$ cat src/rtl/door_access_if.sv
// Status/output bundle between the door_lock stage and door_access_ctrl.
// master drives the door_lock status lines, slave is the access controller.
interface door_access_if;
   logic       locked;
   logic       unlocked;
   logic       error;
   logic       relay_on;
   logic       alarm;
   logic       lockout;
   logic [3:0] fail_count;
   logic [1:0] state_o;

   modport master (
      output locked, unlocked, error,
      input  relay_on, alarm, lockout, fail_count, state_o
   );

   modport slave (
      input  locked, unlocked, error,
      output relay_on, alarm, lockout, fail_count, state_o
   );
endinterface

$ cat src/rtl/door_access_ctrl.sv
// Door strike relay hold, consecutive-failure counting and timed lockout.
// Define ALARM_BLINK_EN to make the alarm blink every BLINK_HALF cycles during lockout.
//
// state   | meaning
// IDLE    | waiting for an unlock or error edge
// OPEN    | relay energised, hold timer running
// LOCKOUT | alarm on, key entry inhibited, lockout timer running
module door_access_ctrl #(
   parameter int MAX_FAILS      = 3,
   parameter int RELAY_CYCLES   = 200,
   parameter int LOCKOUT_CYCLES = 1000,
   parameter int CNT_W          = 16
`ifdef ALARM_BLINK_EN
   ,
   parameter int BLINK_HALF     = 8
`endif
) (
   input  logic          clk,
   input  logic          rst,
   door_access_if.slave  bus
);

   typedef enum logic [1:0] {
      S_IDLE    = 2'd0,
      S_OPEN    = 2'd1,
      S_LOCKOUT = 2'd2
   } state_t;

   localparam logic [3:0]       FAIL_MAX   = 4'(MAX_FAILS);
   localparam logic [CNT_W-1:0] RELAY_LOAD = CNT_W'(RELAY_CYCLES - 1);
   localparam logic [CNT_W-1:0] LOCK_LOAD  = CNT_W'(LOCKOUT_CYCLES - 1);

   state_t           state, state_nxt;
   logic [CNT_W-1:0] timer, timer_nxt;
   logic [3:0]       fail_cnt, fail_nxt;
   logic             locked_prev, unlocked_prev, error_prev;
   logic             relay_q, lockout_q, alarm_q;
   logic             locked_rise, unlocked_rise, error_rise;
   logic             open_exit;

   assign locked_rise   = bus.locked   & ~locked_prev;
   assign unlocked_rise = bus.unlocked & ~unlocked_prev;
   assign error_rise    = bus.error    & ~error_prev;

   always_comb begin
      state_nxt = state;
      timer_nxt = timer;
      fail_nxt  = fail_cnt;
      open_exit = 1'b0;
      case (state)
         S_IDLE: begin
            if (fail_cnt >= FAIL_MAX) begin
               // count saturated while OPEN: lock out as soon as the relay drops
               state_nxt = S_LOCKOUT;
               timer_nxt = LOCK_LOAD;
            end else if (error_rise) begin
               fail_nxt = fail_cnt + 4'd1;
               if (fail_nxt == FAIL_MAX) begin
                  state_nxt = S_LOCKOUT;
                  timer_nxt = LOCK_LOAD;
               end
            end else if (unlocked_rise) begin
               fail_nxt  = 4'd0;
               state_nxt = S_OPEN;
               timer_nxt = RELAY_LOAD;
            end
         end
         S_OPEN: begin
            if (locked_rise) begin
               open_exit = 1'b1;
            end else if (unlocked_rise) begin
               timer_nxt = RELAY_LOAD;
            end else begin
               if (error_rise && (fail_cnt < FAIL_MAX))
                  fail_nxt = fail_cnt + 4'd1;
               if (timer == '0)
                  open_exit = 1'b1;
               else
                  timer_nxt = timer - 1'b1;
            end
            if (open_exit) begin
               if (fail_nxt == FAIL_MAX) begin
                  state_nxt = S_LOCKOUT;
                  timer_nxt = LOCK_LOAD;
               end else begin
                  state_nxt = S_IDLE;
                  timer_nxt = '0;
               end
            end
         end
         S_LOCKOUT: begin
            if (timer == '0) begin
               state_nxt = S_IDLE;
               fail_nxt  = 4'd0;
            end else begin
               timer_nxt = timer - 1'b1;
            end
         end
         default: begin
            state_nxt = S_IDLE;
            timer_nxt = '0;
            fail_nxt  = 4'd0;
         end
      endcase
   end

   always_ff @(posedge clk) begin
      if (!rst) begin
         state         <= S_IDLE;
         timer         <= '0;
         fail_cnt      <= 4'd0;
         locked_prev   <= 1'b1;
         unlocked_prev <= 1'b1;
         error_prev    <= 1'b1;
         relay_q       <= 1'b0;
         lockout_q     <= 1'b0;
      end else begin
         state         <= state_nxt;
         timer         <= timer_nxt;
         fail_cnt      <= fail_nxt;
         locked_prev   <= bus.locked;
         unlocked_prev <= bus.unlocked;
         error_prev    <= bus.error;
         relay_q       <= (state_nxt == S_OPEN);
         lockout_q     <= (state_nxt == S_LOCKOUT);
      end
   end

`ifdef ALARM_BLINK_EN
   localparam logic [15:0] BLINK_LOAD = 16'(BLINK_HALF - 1);
   logic [15:0] blink_cnt;

   always_ff @(posedge clk) begin
      if (!rst) begin
         alarm_q   <= 1'b0;
         blink_cnt <= '0;
      end else if (state_nxt == S_LOCKOUT) begin
         if (state != S_LOCKOUT) begin
            alarm_q   <= 1'b1;
            blink_cnt <= BLINK_LOAD;
         end else if (blink_cnt == '0) begin
            alarm_q   <= ~alarm_q;
            blink_cnt <= BLINK_LOAD;
         end else begin
            blink_cnt <= blink_cnt - 1'b1;
         end
      end else begin
         alarm_q   <= 1'b0;
         blink_cnt <= '0;
      end
   end
`else
   always_ff @(posedge clk) begin
      if (!rst)
         alarm_q <= 1'b0;
      else
         alarm_q <= (state_nxt == S_LOCKOUT);
   end
`endif

   assign bus.relay_on   = relay_q;
   assign bus.alarm      = alarm_q;
   assign bus.lockout    = lockout_q;
   assign bus.fail_count = fail_cnt;
   assign bus.state_o    = state;

endmodule

$ cat src/flat_wrapper.sv
// flat-port wrapper written by rule: the top's interface ports become plain ports
module door_access_ctrl_flat 
#(
   parameter int MAX_FAILS      = 3,
   parameter int RELAY_CYCLES   = 200,
   parameter int LOCKOUT_CYCLES = 1000,
   parameter int CNT_W          = 16

)
  (clk, rst, bus_locked, bus_unlocked, bus_error, bus_relay_on, bus_alarm, bus_lockout, bus_fail_count, bus_state_o);
  door_access_if bus_i ();
  input  logic clk;
  input  logic rst;
  input wire logic [$bits(bus_i.locked)-1:0] bus_locked;
  input wire logic [$bits(bus_i.unlocked)-1:0] bus_unlocked;
  input wire logic [$bits(bus_i.error)-1:0] bus_error;
  output wire logic [$bits(bus_i.relay_on)-1:0] bus_relay_on;
  output wire logic [$bits(bus_i.alarm)-1:0] bus_alarm;
  output wire logic [$bits(bus_i.lockout)-1:0] bus_lockout;
  output wire logic [$bits(bus_i.fail_count)-1:0] bus_fail_count;
  output wire logic [$bits(bus_i.state_o)-1:0] bus_state_o;
  assign bus_i.locked = bus_locked;
  assign bus_i.unlocked = bus_unlocked;
  assign bus_i.error = bus_error;
  assign bus_relay_on = bus_i.relay_on;
  assign bus_alarm = bus_i.alarm;
  assign bus_lockout = bus_i.lockout;
  assign bus_fail_count = bus_i.fail_count;
  assign bus_state_o = bus_i.state_o;
  door_access_ctrl #(.MAX_FAILS(MAX_FAILS), .RELAY_CYCLES(RELAY_CYCLES), .LOCKOUT_CYCLES(LOCKOUT_CYCLES), .CNT_W(CNT_W)) u_core (.clk(clk), .rst(rst), .bus(bus_i));
endmodule
$ cat config.mk
export PLATFORM = ihp-sg13g2
export DESIGN_NAME = door_access_ctrl_flat
export DESIGN_NICKNAME = d
export VERILOG_FILES = /design/src/rtl/door_access_if.sv /design/src/rtl/door_access_ctrl.sv /design/src/flat_wrapper.sv
export SDC_FILE = /design/constraint.sdc
export NUM_CORES = 1
export LEC_CHECK = 0
export BUFFER_PORTS_ARGS = -buffer_cell sg13g2_buf_2
export CAP_MARGIN = 30
export CORE_ASPECT_RATIO = 1.75
export CORE_UTILIZATION = 35
export DETAILED_ROUTE_END_ITERATION = 12
export PLACE_DENSITY = 0.58
export SETUP_SLACK_MARGIN = 0.05
export SKIP_LAST_GASP = 1
export SYNTH_ARGS = -nofsm -noshare
export SYNTH_HDL_FRONTEND = slang
export SYNTH_SLANG_ARGS = --single-unit
$ cat constraint.sdc
create_clock -name clk -period 1.36 [get_ports clk]
set_clock_uncertainty 0.05 [all_clocks]
set_input_delay 0.272 -clock clk [delete_from_list [all_inputs] [get_ports clk]]
set_output_delay 0.272 -clock clk [all_outputs]
set_load 0.01 [all_outputs]
$ cat ihp-sg13g2_excerpts/config.mk
# Some lines of ihp-sg13g2/config.mk
# A value set with ?= is a default, which the design's own settings replace.
export DONT_USE_CELLS += \
sg13g2_lgcp_1 \
sg13g2_sighold \
sg13g2_slgcp_1 \
sg13g2_dfrbp_2
export IO_PLACER_V ?= Metal2
export IO_PLACER_H ?= Metal3
export CORE_MARGIN ?= 17.5
export PLACE_DENSITY ?= 0.65
export MIN_ROUTING_LAYER    ?= Metal2
export MAX_ROUTING_LAYER    ?= Metal5
$ cat ihp-sg13g2_excerpts/tech.lef
# Some lines of ihp-sg13g2/lef/sg13g2_tech.lef
LAYER Metal2
  TYPE ROUTING ;
  DIRECTION VERTICAL ;
  PITCH 0.48 ;
  WIDTH 0.20 ;
END Metal2
LAYER Metal3
  TYPE ROUTING ;
  DIRECTION HORIZONTAL ;
  PITCH 0.42 ;
  WIDTH 0.20 ;
END Metal3
LAYER Metal4
  TYPE ROUTING ;
  DIRECTION VERTICAL ;
  PITCH 0.48 ;
  WIDTH 0.20 ;
END Metal4
LAYER Metal5
  TYPE ROUTING ;
  DIRECTION HORIZONTAL ;
  PITCH 0.42 ;
  WIDTH 0.20 ;
END Metal5
# Some lines of ihp-sg13g2/lef/sg13g2_stdcell.lef
SITE CoreSite
  CLASS CORE ;
  SIZE 0.48 BY 3.78 ;
END CoreSite
$ cat ihp-sg13g2_excerpts/setRC.tcl
# Some lines of ihp-sg13g2/setRC.tcl
# kohm/um and pF/um, for estimates until the routed wires are extracted.
set_layer_rc -layer Metal2 -resistance 2.53519E-03 -capacitance 1.69121E-04
set_layer_rc -layer Metal3 -resistance 1.54329E-03 -capacitance 1.82832E-04
set_layer_rc -layer Metal4 -resistance 6.31424E-04 -capacitance 1.66454E-04
set_layer_rc -layer Metal5 -resistance 6.84051E-04 -capacitance 8.57431E-05
set_wire_rc -signal -resistance 2.07259E-03 -capacitance 1.73072E-04
set_wire_rc -clock -resistance 2.48603E-03 -capacitance 1.44812E-04
$ cat ihp-sg13g2_excerpts/cells.lib
/* Parts of the Liberty data used for synthesis and timing (excerpt, values as in the source).
   Cells: for some kinds of gate, the type with the most instances after synthesis of the first run.
   Some cells of the worst setup path after layout of the first run are included. Delay tables are
   given for some arcs of that path, cut to the rows and columns near its slews and loads. Where
   several tables fit an arc's edges, the slowest sets its delay; tables that set no delay on this
   path are left out. Other cells, attributes and tables are omitted. */
/* ihp-sg13g2/lib/sg13g2_stdcell_typ_1p20V_25C.lib */
library (sg13g2_stdcell_typ_1p20V_25C) {
  delay_model : table_lookup;
  capacitive_load_unit (1,pf);
  leakage_power_unit : "1pW";
  time_unit : "1ns";
  voltage_unit : "1V";
  nom_temperature : 25;
  nom_voltage : 1.2;
  operating_conditions (sg13g2_stdcell_typ_1p20V_25C) {
    process : 1;
    temperature : 25;
    voltage : 1.2;
  }
  lu_table_template (TIMING_DELAY_7x7ds1) {
    variable_1 : input_net_transition;
    variable_2 : total_output_net_capacitance;
  }
  cell (sg13g2_a21oi_1) {
    area : 9.072;
    cell_leakage_power : 114.477;
    pin (Y) {
      direction : "output";
      function : "!((A1*A2)+B1)";
      max_capacitance : 0.3;
    }
    pin (A1) {
      direction : "input";
      capacitance : 0.00301392;
    }
    pin (A2) {
      direction : "input";
      capacitance : 0.00304949;
    }
    pin (B1) {
      direction : "input";
      capacitance : 0.00287829;
    }
  }
  cell (sg13g2_a221oi_1) {
    area : 14.5152;
    pin (Y) {
      direction : "output";
      function : "!((A1*A2)+(B1*B2)+C1)";
      max_capacitance : 0.3;
      timing () {
        related_pin : "B1";
        timing_sense : negative_unate;
        timing_type : combinational;
        when : "(A1 * !A2 * B2 * !C1)";
        cell_rise (TIMING_DELAY_7x7ds1) {
          index_1 ("0.0186, 0.0966");
          index_2 ("0.001, 0.0234, 0.039");
          values ( \
            "0.0954356, 0.296232, 0.433787", \
            "0.122105, 0.32595, 0.464102" \
          );
        }
      }
    }
    pin (A1) {
      direction : "input";
      capacitance : 0.00296655;
    }
    pin (A2) {
      direction : "input";
      capacitance : 0.00300247;
    }
    pin (B1) {
      direction : "input";
      capacitance : 0.00292453;
    }
    pin (B2) {
      direction : "input";
      capacitance : 0.00302059;
    }
    pin (C1) {
      direction : "input";
      capacitance : 0.0028559;
    }
  }
  cell (sg13g2_dfrbpq_1) {
    area : 48.9888;
    cell_leakage_power : 510.516;
    pin (Q) {
      direction : "output";
      function : "IQ";
      max_capacitance : 0.3;
    }
    pin (CLK) {
      direction : "input";
      capacitance : 0.00276968;
    }
    pin (D) {
      direction : "input";
      capacitance : 0.00141962;
    }
    pin (RESET_B) {
      direction : "input";
      capacitance : 0.00508666;
    }
    ff (IQ,IQN) {
      clear : "RESET_B'";
      clocked_on : "CLK";
      next_state : "D";
    }
  }
  cell (sg13g2_nor2_1) {
    area : 7.2576;
    cell_leakage_power : 82.9235;
    pin (Y) {
      direction : "output";
      function : "!(A+B)";
      max_capacitance : 0.3;
    }
    pin (A) {
      direction : "input";
      capacitance : 0.00304068;
    }
    pin (B) {
      direction : "input";
      capacitance : 0.00291906;
    }
  }
  cell (sg13g2_nor3_2) {
    area : 16.3296;
    pin (Y) {
      direction : "output";
      function : "!(A+B+C)";
      max_capacitance : 0.6;
      timing () {
        related_pin : "C";
        timing_sense : negative_unate;
        timing_type : combinational;
        cell_rise (TIMING_DELAY_7x7ds1) {
          index_1 ("0.0186, 0.0966, 0.174");
          index_2 ("0.001, 0.0468, 0.078");
          values ( \
            "0.0462979, 0.253526, 0.390759", \
            "0.0695274, 0.282839, 0.420789", \
            "0.0837911, 0.313448, 0.451341" \
          );
        }
      }
    }
    pin (A) {
      direction : "input";
      capacitance : 0.00575969;
    }
    pin (B) {
      direction : "input";
      capacitance : 0.0057518;
    }
    pin (C) {
      direction : "input";
      capacitance : 0.00557185;
    }
  }
  cell (sg13g2_o21ai_1) {
    area : 9.072;
    cell_leakage_power : 126.64;
    pin (Y) {
      direction : "output";
      function : "!((A1+A2)*B1)";
      max_capacitance : 0.3;
      timing () {
        related_pin : "A2";
        timing_sense : negative_unate;
        timing_type : combinational;
        cell_fall (TIMING_DELAY_7x7ds1) {
          index_1 ("0.0186, 0.0966, 0.174");
          index_2 ("0.001, 0.0234");
          values ( \
            "0.0393224, 0.133673", \
            "0.0625656, 0.168741", \
            "0.0752713, 0.197652" \
          );
        }
      }
    }
    pin (A1) {
      direction : "input";
      capacitance : 0.00337155;
    }
    pin (A2) {
      direction : "input";
      capacitance : 0.0033406;
    }
    pin (B1) {
      direction : "input";
      capacitance : 0.00320963;
    }
  }
  cell (sg13g2_or4_1) {
    area : 14.5152;
    pin (X) {
      direction : "output";
      function : "(A+B+C+D)";
      max_capacitance : 0.3;
      timing () {
        related_pin : "B";
        timing_sense : positive_unate;
        timing_type : combinational;
        cell_fall (TIMING_DELAY_7x7ds1) {
          index_1 ("0.0186, 0.0966");
          index_2 ("0.001, 0.0234");
          values ( \
            "0.181325, 0.268258", \
            "0.207851, 0.294941" \
          );
        }
      }
    }
    pin (A) {
      direction : "input";
      capacitance : 0.00258785;
    }
    pin (B) {
      direction : "input";
      capacitance : 0.00249715;
    }
    pin (C) {
      direction : "input";
      capacitance : 0.00246439;
    }
    pin (D) {
      direction : "input";
      capacitance : 0.00238229;
    }
  }
}
-- Use of the excerpt's cells after synthesis of the first run
- cells by type (cell type ; count ; total area (um2)):
    dfrbpq_1 ; 25 ; 1224.7
    nor2_1 ; 19 ; 137.9
    a21oi_1 ; 18 ; 163.3
    o21ai_1 ; 18 ; 163.3
    a221oi_1 ; 9 ; 130.6
    nor3_2 ; 1 ; 16.3
    or4_1 ; 1 ; 14.5
    types not in the excerpt (23) ; 87 ; 816.3
    total ; 178 ; 2667.0

-- Worst setup path after layout of the first run, arc by arc
Extracted parasitics: loads include the wires, and delays are computed at the effective capacitance, not at the whole load.
- kind: flip-flop to flip-flop
- launch clock arrival: 0.1928 ns
- arcs (cell type ; arc ; edge in and out ; input wire delay (ns) ; slew at the input (ns) ; fanout ; load capacitance (pF) ; arc delay (ns) ; output arrival (ns)):
    dfrbpq_2 ; CLK to Q ; rise to fall ; 0.0000 ; 0.0466 ; 2 ; 0.0082 ; 0.1901 ; 0.3829
    or4_1 ; B to X ; fall to fall ; 0.0000 ; 0.0268 ; 2 ; 0.0133 ; 0.2316 ; 0.6146
    nor3_2 ; C to Y ; fall to rise ; 0.0002 ; 0.0744 ; 3 ; 0.0161 ; 0.1324 ; 0.7472
    nand2_2 ; A to Y ; rise to fall ; 0.0002 ; 0.1363 ; 3 ; 0.0168 ; 0.1007 ; 0.8481
    a221oi_1 ; B1 to Y ; fall to rise ; 0.0002 ; 0.0777 ; 1 ; 0.0048 ; 0.1499 ; 0.9982
    buf_2 ; A to X ; rise to rise ; 0.0000 ; 0.1274 ; 4 ; 0.0191 ; 0.1315 ; 1.1298
    o21ai_1 ; A2 to Y ; rise to fall ; 0.0002 ; 0.0521 ; 1 ; 0.0036 ; 0.0607 ; 1.1906
    a221oi_1 ; B2 to Y ; fall to rise ; 0.0000 ; 0.0477 ; 1 ; 0.0053 ; 0.1569 ; 1.3476
- arrival time: 1.3477 ns
- data required time: 1.3572 ns
- slack: 0.0095 ns

==> reports/metrics.cfg, run 1 <==
[placement]
placed_cell_area_mm2=0.00324
dp.cells=250
pre_cts_ws_ns=-0.0676
dp_hpwl_um=4340
routabilityCongestion=0.470
numPortBuffers=13

[drt]
ant_nets=0
vias=1480
vias_per_cell=5.61
drtPass1Iterations=4
wl_per_cell_um=20.8
drtIter0Drc=143
finalWirelength_um=5480
drc_errors=0

[cells_and_area]
finalNonFillerCells=264
post-route-util=0.469
fin_area_mm2=0.00347
final_nets=268
syn2layout_area_growth_pct=30.2
layout-drive-gt1-share=0.186
diodes=0

[global_route]
use_metal4=0
grt_util_metal3=0.0597
grtUsagemetal2=0.183
grt-busiest-layer=Metal2
grt_start_max_net_pins=9
grt_pass1_wl_um=9090
antenna_found_initial=0
grt_overflow=0
grt.total_usage=0.0554
grt_pass1_vias=1457

[timing]
worstMarginPinSlew_ns=0.210
setup_viol=0
drv_fanout=0
min_period_ns=1.35
fin_tns_setup_ns=0
min_period_over_period=0.993
timing.fmax_mhz=740
maxSlewHeadroom=0.916
setup_ws_ns=0.00952
slew_viol_final=0
rsz0062_at_grt=true
hold_viol_final=0

[floorplan]
pin_count=14
start_util=0.360
dieArea_mm2=0.0152
nWellTaps=0
rows=30
chipHeight_um=150
core_area_mm2=0.00740
die_w_um=101

[worst_setup_path]
worst-path-max-fanout=4
cp.arrival_ns=1.35
r2r-start=u_core.timer[9]
crit_path_start=u_core.timer[9]
crit_path_end_kind=flop
worst_setup_path_start_kind=flop
crit_type=reg -> reg
worstPathRequired_ns=1.36

[yosys]
synth.distinct_cells=30
netlist_instances=178
synth.yosys.seq_area_share=0.459
ys_warn_count=1
avgSynthCellArea_um2=15.0
synth_seq_cells=25
synthesis.area_mm2=0.00267

[cts]
clk_pin_slew_ns=0.05
htree_levels=2
ctsHoldBuffers=0
cts_tree=done
numCtsBuffers=5
root_buffer=buf_4
clkLatencyLatePin_ns=0.20
clock_sinks=25
ctsLongestPathBuffers=2

[power_and_ir_drop]
power_density_mw_per_mm2=513
switching_share=0.234
p_int_w=0.00136
p_clk_frac=0.174
power.switching_w=0.000418
comb_power_share=0.230
irDropWorstVdd_v=0.00747
seqPwrFrac=0.596
leakage_nw=253

[worst_hold_path]
worstHoldPathType=in -> reg
hold_start=bus_unlocked

[run]
drv_cap=0

[outcome]
outcome=finished clean

-- critical path, stage by stage (launching register included) --
cell,delay [ns]
dfrbpq_2,0.19
or4_1,0.23
nor3_2,0.13
nand2_2,0.10
a221oi_1,0.15
buf_2,0.13
o21ai_1,0.06
a221oi_1,0.16
-- state kept, by name, indices dropped and copies added, names as in the netlist --
name and count:
u_core.timer 16, u_core.bus.fail_count 4, u_core.bus.state_o 2, u_core.error_prev 1, u_core.locked_prev 1, u_core.unlocked_prev 1
-- synth_stat cells (all sizes together) --
cell type	number	share of area
and4	1	0.0054
or2	2	0.0068
a21oi	18	0.061
nand4	1	0.0041
a22oi	5	0.020
and2	6	0.021
nor4	5	0.024
or4	1	0.0054
dfrbpq	25	0.46
or3	2	0.011
tiehi	1	0.0027
nand2	10	0.029
xor2	1	0.0054
nor3	8	0.030
nand3	4	0.014
nand2b	10	0.034
buf	8	0.022
nor2	19	0.052
nor2b	5	0.017
mux2	1	0.0068
a21o	3	0.014
inv	11	0.022
xnor2	4	0.022
a221oi	9	0.049
o21ai	18	0.061
-- path summary, 6_finish.rpt --
kind                            cells past startpoint                    to  slack [ns]
worst max-delay path                                7       u_core.timer[6]        0.01
worst min-delay path                                2  u_core.unlocked_prev        0.19
worst max register to register                      7       u_core.timer[6]        0.01
worst min register to register                      2      u_core.timer[15]        0.24
-- logic make-up after synthesis --
kind of cell	share of synthesized area
multiplexers	0.00680
XOR/XNOR	0.0272
buffers and inverters	0.0449
flip-flops	0.459
AND/OR/NAND/NOR	0.253
other	0.00272
AO/OA/AOI/OAI	0.206
-- per-stage QoR --
stage / hold slack (ns) / total power (W)
floorplan: 0.215 / 0.00131
global placement: 0.225 / 0.00143
detailed placement: 0.230 / 0.00143
CTS: 0.179 / 0.00176
global route: 0.168 / 0.00188
finish: 0.191 / 0.00178
-- power by group through the flow --
| stage | Combinational [W] | Clock, W | Sequential (W) |
|---|---|---|---|
| floorplan | 0.000236 | 0 | 0.00107 |
| global placement | 0.000358 | 0 | 0.00107 |
| detailed placement | 0.000356 | 0 | 0.00107 |
| CTS | 0.000373 | 0.000329 | 0.00106 |
| global route | 0.000454 | 0.000357 | 0.00106 |
| finish | 0.000409 | 0.000310 | 0.00106 |
-- layout by cell type (no fill, tap or decap), types with 2 or more instances in the layout --
| cell | count |
|---|---|
| xnor2_1 | 4 |
| buf_1 | 41 |
| a221oi_1 | 9 |
| a21oi_1 | 16 |
| nor2b_1 | 4 |
| nand3_1 | 4 |
| o21ai_1 | 18 |
| nor2_1 | 13 |
| buf_4 | 6 |
| inv_1 | 14 |
| nor3_2 | 4 |
| or2_1 | 2 |
| dfrbpq_2 | 2 |
| nor3_1 | 4 |
| a21oi_2 | 2 |
| and2_1 | 5 |
| a21o_1 | 3 |
| tiehi | 25 |
| nand2b_1 | 10 |
| dfrbpq_1 | 23 |
| or3_2 | 2 |
| buf_2 | 19 |
| nor2_2 | 6 |
| nor4_2 | 4 |
| nand2_1 | 9 |
| a22oi_1 | 5 |
-- timing repair --
item / CTS / global route
endpoints found under the setup margin: 8 / 17
hold endpoints to repair: 0 / 0
resized for setup: 5 / 16
pin swaps: 7 / 15
setup buffers: 4 / 2
-- cell type report --
cell class                      instances  area, um^2
Fill cell                             481        3930
Clock buffer                            5        72.6
Timing Repair Buffer                   62         508
Clock inverter                          3        16.3
Multi-Input combinational cell        133        1410
Sequential cell                        25        1230
Inverter                               11        59.9
Tie cell                               25         181
-- metal layers --
layer | routed length, um | up-vias
Metal1 | - | 797
Metal5 | 0 | -
Metal4 | 314 | 0
Metal2 | 3480 | 637
Metal3 | 1690 | 46
Power figures use the tool's default switching activity.
==> run 2, diff against run 1 <==
- CORE_ASPECT_RATIO: 1.75 -> default
- CORE_UTILIZATION: 35 -> 53
- PLACE_DENSITY: 0.58 -> 0.81
==> reports/metrics.cfg, run 2 (synthesis results as in run 1) <==
[floorplan]
rows=18
nWellTaps=0
die_w_um=106
pin_count=14
dieArea_mm2=0.0112
chipHeight_um=106
start_util=0.556
core_area_mm2=0.00480

[timing]
maxSlewHeadroom=0.919
min_period_ns=1.41
slew_viol_final=0
setup_ws_ns=-0.0497
hold_viol_final=0
rsz0062_at_grt=true
drv_fanout=0
setup_viol=6
worstMarginPinSlew_ns=0.203
timing.fmax_mhz=709
min_period_over_period=1.04

[worst_setup_path]
cp.arrival_ns=1.42
cpMostUsedCell=buf_1
worstPathRequired_ns=1.37
crit_type=reg -> reg
critPathBufInv=3
crit_chain=or4_1, nor3_2, nand2_2, buf_1, buf_8, a21oi_2, o21ai_1, buf_1, a221oi_1
path_delay_family=simple AND/OR/NAND/NOR gates
crit_path_max_incr_delay_ns=0.22
worst_setup_path_start_kind=flop
crit_path_end_kind=flop
reg2reg_slack_ns=-0.05
worst_path_max_delay_cell=or4_1
worst-path-max-fanout=4

[placement]
dp_hpwl_um=3940
dp.cells=230
routabilityCongestion=0.511
numPortBuffers=13

[cts]
ctsLongestPathBuffers=2
htree_levels=2
ctsHoldBuffers=0
clock_sinks=25
numCtsBuffers=5
clk_pin_slew_ns=0.05
clkLatencyLatePin_ns=0.20
root_buffer=buf_4
cts_tree=done

[global_route]
antenna_found_initial=0
grt.total_usage=0.0753
grt_pass1_wl_um=9170
grt_overflow=0
grt_start_max_net_pins=9
grt_pass1_vias=1556

[cells_and_area]
layout-drive-gt1-share=0.219
num-fill-cells=211
syn2layout_area_growth_pct=32.8
final_nets=274
diodes=0
layout_common_cells=buf_1, tiehi, buf_2, o21ai_1, a21oi_1
final_common_cell=buf_1
post-route-util=0.738
finalNonFillerCells=270
largest_reg_flops=16
multi_input_area_mm2=0.00141
regMostFlops=u_core.timer
regArea_mm2=0.00124

[outcome]
violations=setup timing
outcome=finished with violations

[drt]
vias=1611
vias_per_cell=5.97
drtPass1Iterations=4
drtIter0Drc=110
wl_per_cell_um=22.0
ant_nets=0
drc_errors=0
finalWirelength_um=5940

[worst_hold_path]
worstHoldPathType=in -> reg

[power_and_ir_drop]
power_density_mw_per_mm2=532
leakage_nw=102
irDropWorstVdd_v=0.00482

[run]
drv_cap=0

run 2: cell types whose count changed in the layout (fill, tap and decap cells not counted), sizes merged:
cell and change:
buf +6
run 2: metrics by stage:
step	instance area [um^2]	worst slack [ns]	TNS, ns	total power [W]	hold WS, ns
floorplan	2850	0.0565	0	0.00131	0.215
global placement	3080	-0.0714	-0.266	0.00138	0.231
detailed placement	3080	-0.113	-0.614	0.00140	0.246
CTS	3360	0.0255	0	0.00179	0.180
global route	3540	-0.128	-1.17	0.00196	0.175
finish	3540	-0.0497	-0.150	0.00189	0.184
run 2: path summary, 6_finish.rpt:
path / start / to / cells after the start
setup / recovery: u_core.timer[14] / u_core.timer[6] / 9
hold / removal: bus_locked / u_core.locked_prev / 2
setup reg to reg: u_core.timer[14] / u_core.timer[6] / 9
hold reg to reg: u_core.timer[15] / u_core.timer[15] / 2
run 2: layout make-up:
class	instances	area share
Inverter	11	0.0169
Clock buffer	5	0.0205
Multi-Input combinational cell	133	0.398
Sequential cell	25	0.350
Clock inverter	3	0.00461
Tie cell	25	0.0512
Timing Repair Buffer	68	0.159
run 2: timing repair:
item                                    4_1_cts  5_1_grt
setup buffers                                19       16
endpoints found under the setup margin       15       17
pin swaps                                    12       22
cloned                                        0        0
resized for setup                            13       21
run 2: layer usage:
| layer | up-vias | wire, um | global-route usage |
|---|---|---|---|
| Metal5 | - | 0 | 0 |
| Metal4 | 0 | 603 | 0.0101 |
| Metal3 | 92 | 2340 | 0.107 |
| Metal2 | 712 | 3000 | 0.196 |
| Metal1 | 807 | - | - |
run 2: where the power goes:
| group | internal, W | switching (W) |
|---|---|---|
| combinational | 0.000234 | 0.000266 |
| sequential | 0.00105 | 0.0000238 |
| clock | 0.000143 | 0.000172 |
| total | 0.00142 | 0.000462 |
==> run 3, diff against run 2 <==
- CORE_ASPECT_RATIO: default -> 1.4
- CORE_UTILIZATION: 53 -> 45
- PLACE_DENSITY: 0.81 -> 0.71
==> reports/metrics.cfg, run 3 (synthesis results as in run 1) <==
[outcome]
outcome=finished clean

[power_and_ir_drop]
comb_power_share=0.240
switching_share=0.236
power_density_mw_per_mm2=523
leakage_nw=150
power.switching_w=0.000429
irDropWorstVdd_v=0.00345
p_int_w=0.00139
power_w=0.00182
p_clk_frac=0.172
seqPwrFrac=0.588

[floorplan]
die_w_um=100
dieArea_mm2=0.0126
pin_count=14
nWellTaps=0
core_area_mm2=0.00563
chipHeight_um=126
rows=23
start_util=0.473

[worst_setup_path]
worstPathRequired_ns=1.37
worst_setup_path_start_kind=flop
rr_worst_depth=7
crit_type=reg -> reg
crit_path_end_kind=flop
r2r-start=u_core.timer[8]
worst-path-max-fanout=3
reg2reg_to=u_core.timer[8]
reg2reg_slack_ns=0.03
cp.arrival_ns=1.35

[cts]
ctsLongestPathBuffers=2
numCtsBuffers=5
clkLatencyLatePin_ns=0.20
cts_tree=done
clk_pin_slew_ns=0.05
clock_sinks=25
root_buffer=buf_4
htree_levels=2

[global_route]
grt_pass1_vias=1457
grt_start_max_net_pins=9
antenna_found_initial=0
grt_overflow=0
grt.total_usage=0.0656
grt_pass1_wl_um=9050

[drt]
wl_per_cell_um=20.8
ant_nets=0
drtPass1Iterations=4
vias=1556
drtIter0Drc=115
finalWirelength_um=5480
vias_per_cell=5.92
drc_errors=0

[cells_and_area]
diodes=0
post-route-util=0.616
final_nets=267
regMostFlops=u_core.timer
final_common_cell=buf_1
num-fill-cells=309
syn2layout_area_growth_pct=30.2
layout-drive-gt1-share=0.194
multi_input_area_mm2=0.00139
layout_common_cells=buf_1, tiehi, o21ai_1
fin_area_mm2=0.00347
largest_reg_flops=16
regArea_mm2=0.00124

[worst_hold_path]
worst_hold_path.endpoint=u_core.error_prev
worstHoldPathType=in -> reg
hold_depth=2
hold_start=bus_error

[timing]
drv_fanout=0
fin_tns_setup_ns=0
min_period_ns=1.33
min_period_over_period=0.980
slew_viol_final=0
setup_ws_ns=0.0278
rsz0062_at_grt=true
timing.fmax_mhz=751
hold_viol_final=0
maxSlewHeadroom=0.916
worstMarginPinSlew_ns=0.210
setup_viol=0

[placement]
pre_cts_ws_ns=-0.0984
placed_cell_area_mm2=0.00316
dp_hpwl_um=4110
numPortBuffers=13
routabilityCongestion=0.467

[run]
drv_cap=0

==> run 3: cell type report <==
class,instances,area share
clock inverter,3,0.00470
sequential,25,0.357
clock buffer,5,0.0209
inverter,11,0.0172
timing repair buffer,61,0.148
multi-input combinational,133,0.400
tie,25,0.0522
==> run 3: critical path: stages (launching register included) <==
cell      delay [ns]
dfrbpq_1        0.18
or4_1           0.23
nor3_2          0.13
nand2_2         0.12
buf_8           0.10
o21ai_1         0.13
a22oi_1         0.16
a21oi_1         0.10
==> run 3: stage by stage <==
stage / std cells / hold slack (ns)
4_1_cts: 253 / 0.184
3_5_place_dp: 239 / 0.226
5_1_grt: 263 / 0.189
6_report: 263 / 0.193
3_3_place_gp: 239 / 0.230
2_1_floorplan: 202 / 0.215
==> run 3: repair_timing <==
item | in CTS | in global routing
endpoints found under the setup margin | 10 | 19
pin swaps | 10 | 20
hold endpoints to repair | 0 | 0
resized for setup | 8 | 15
setup buffers | 6 | 10
hold buffers | 0 | 0
==> run 3: metal layers <==
metal,GRT usage,wire [um],share of wire
Metal2,0.192,3160,0.58
Metal3,0.0788,1840,0.34
Metal4,0.00338,482,0.088
Metal5,0,0,0
==> run 3: power groups by stage <==
stage               clock, W  combinational (W)  sequential (W)
floorplan                  0           0.000236         0.00107
global placement           0           0.000327         0.00108
detailed placement         0           0.000340         0.00108
CTS                 0.000326           0.000389         0.00107
global route        0.000351           0.000482         0.00107
finish              0.000313           0.000435         0.00107
==> run 3: worst max path at each step <==
stage	from	endpoint	slack [ns]	cells after the start
after global placement	bus_unlocked	u_core.timer[12]	0.005	9
after detailed placement	bus_unlocked	u_core.timer[12]	-0.1	9
final	u_core.timer[8]	u_core.timer[8]	0.03	7
after CTS	u_core.timer[8]	u_core.timer[8]	0.007	7
after global routing	u_core.timer[8]	u_core.timer[8]	-0.09	7
after floorplan	bus_error	u_core.timer[1]	0.06	6
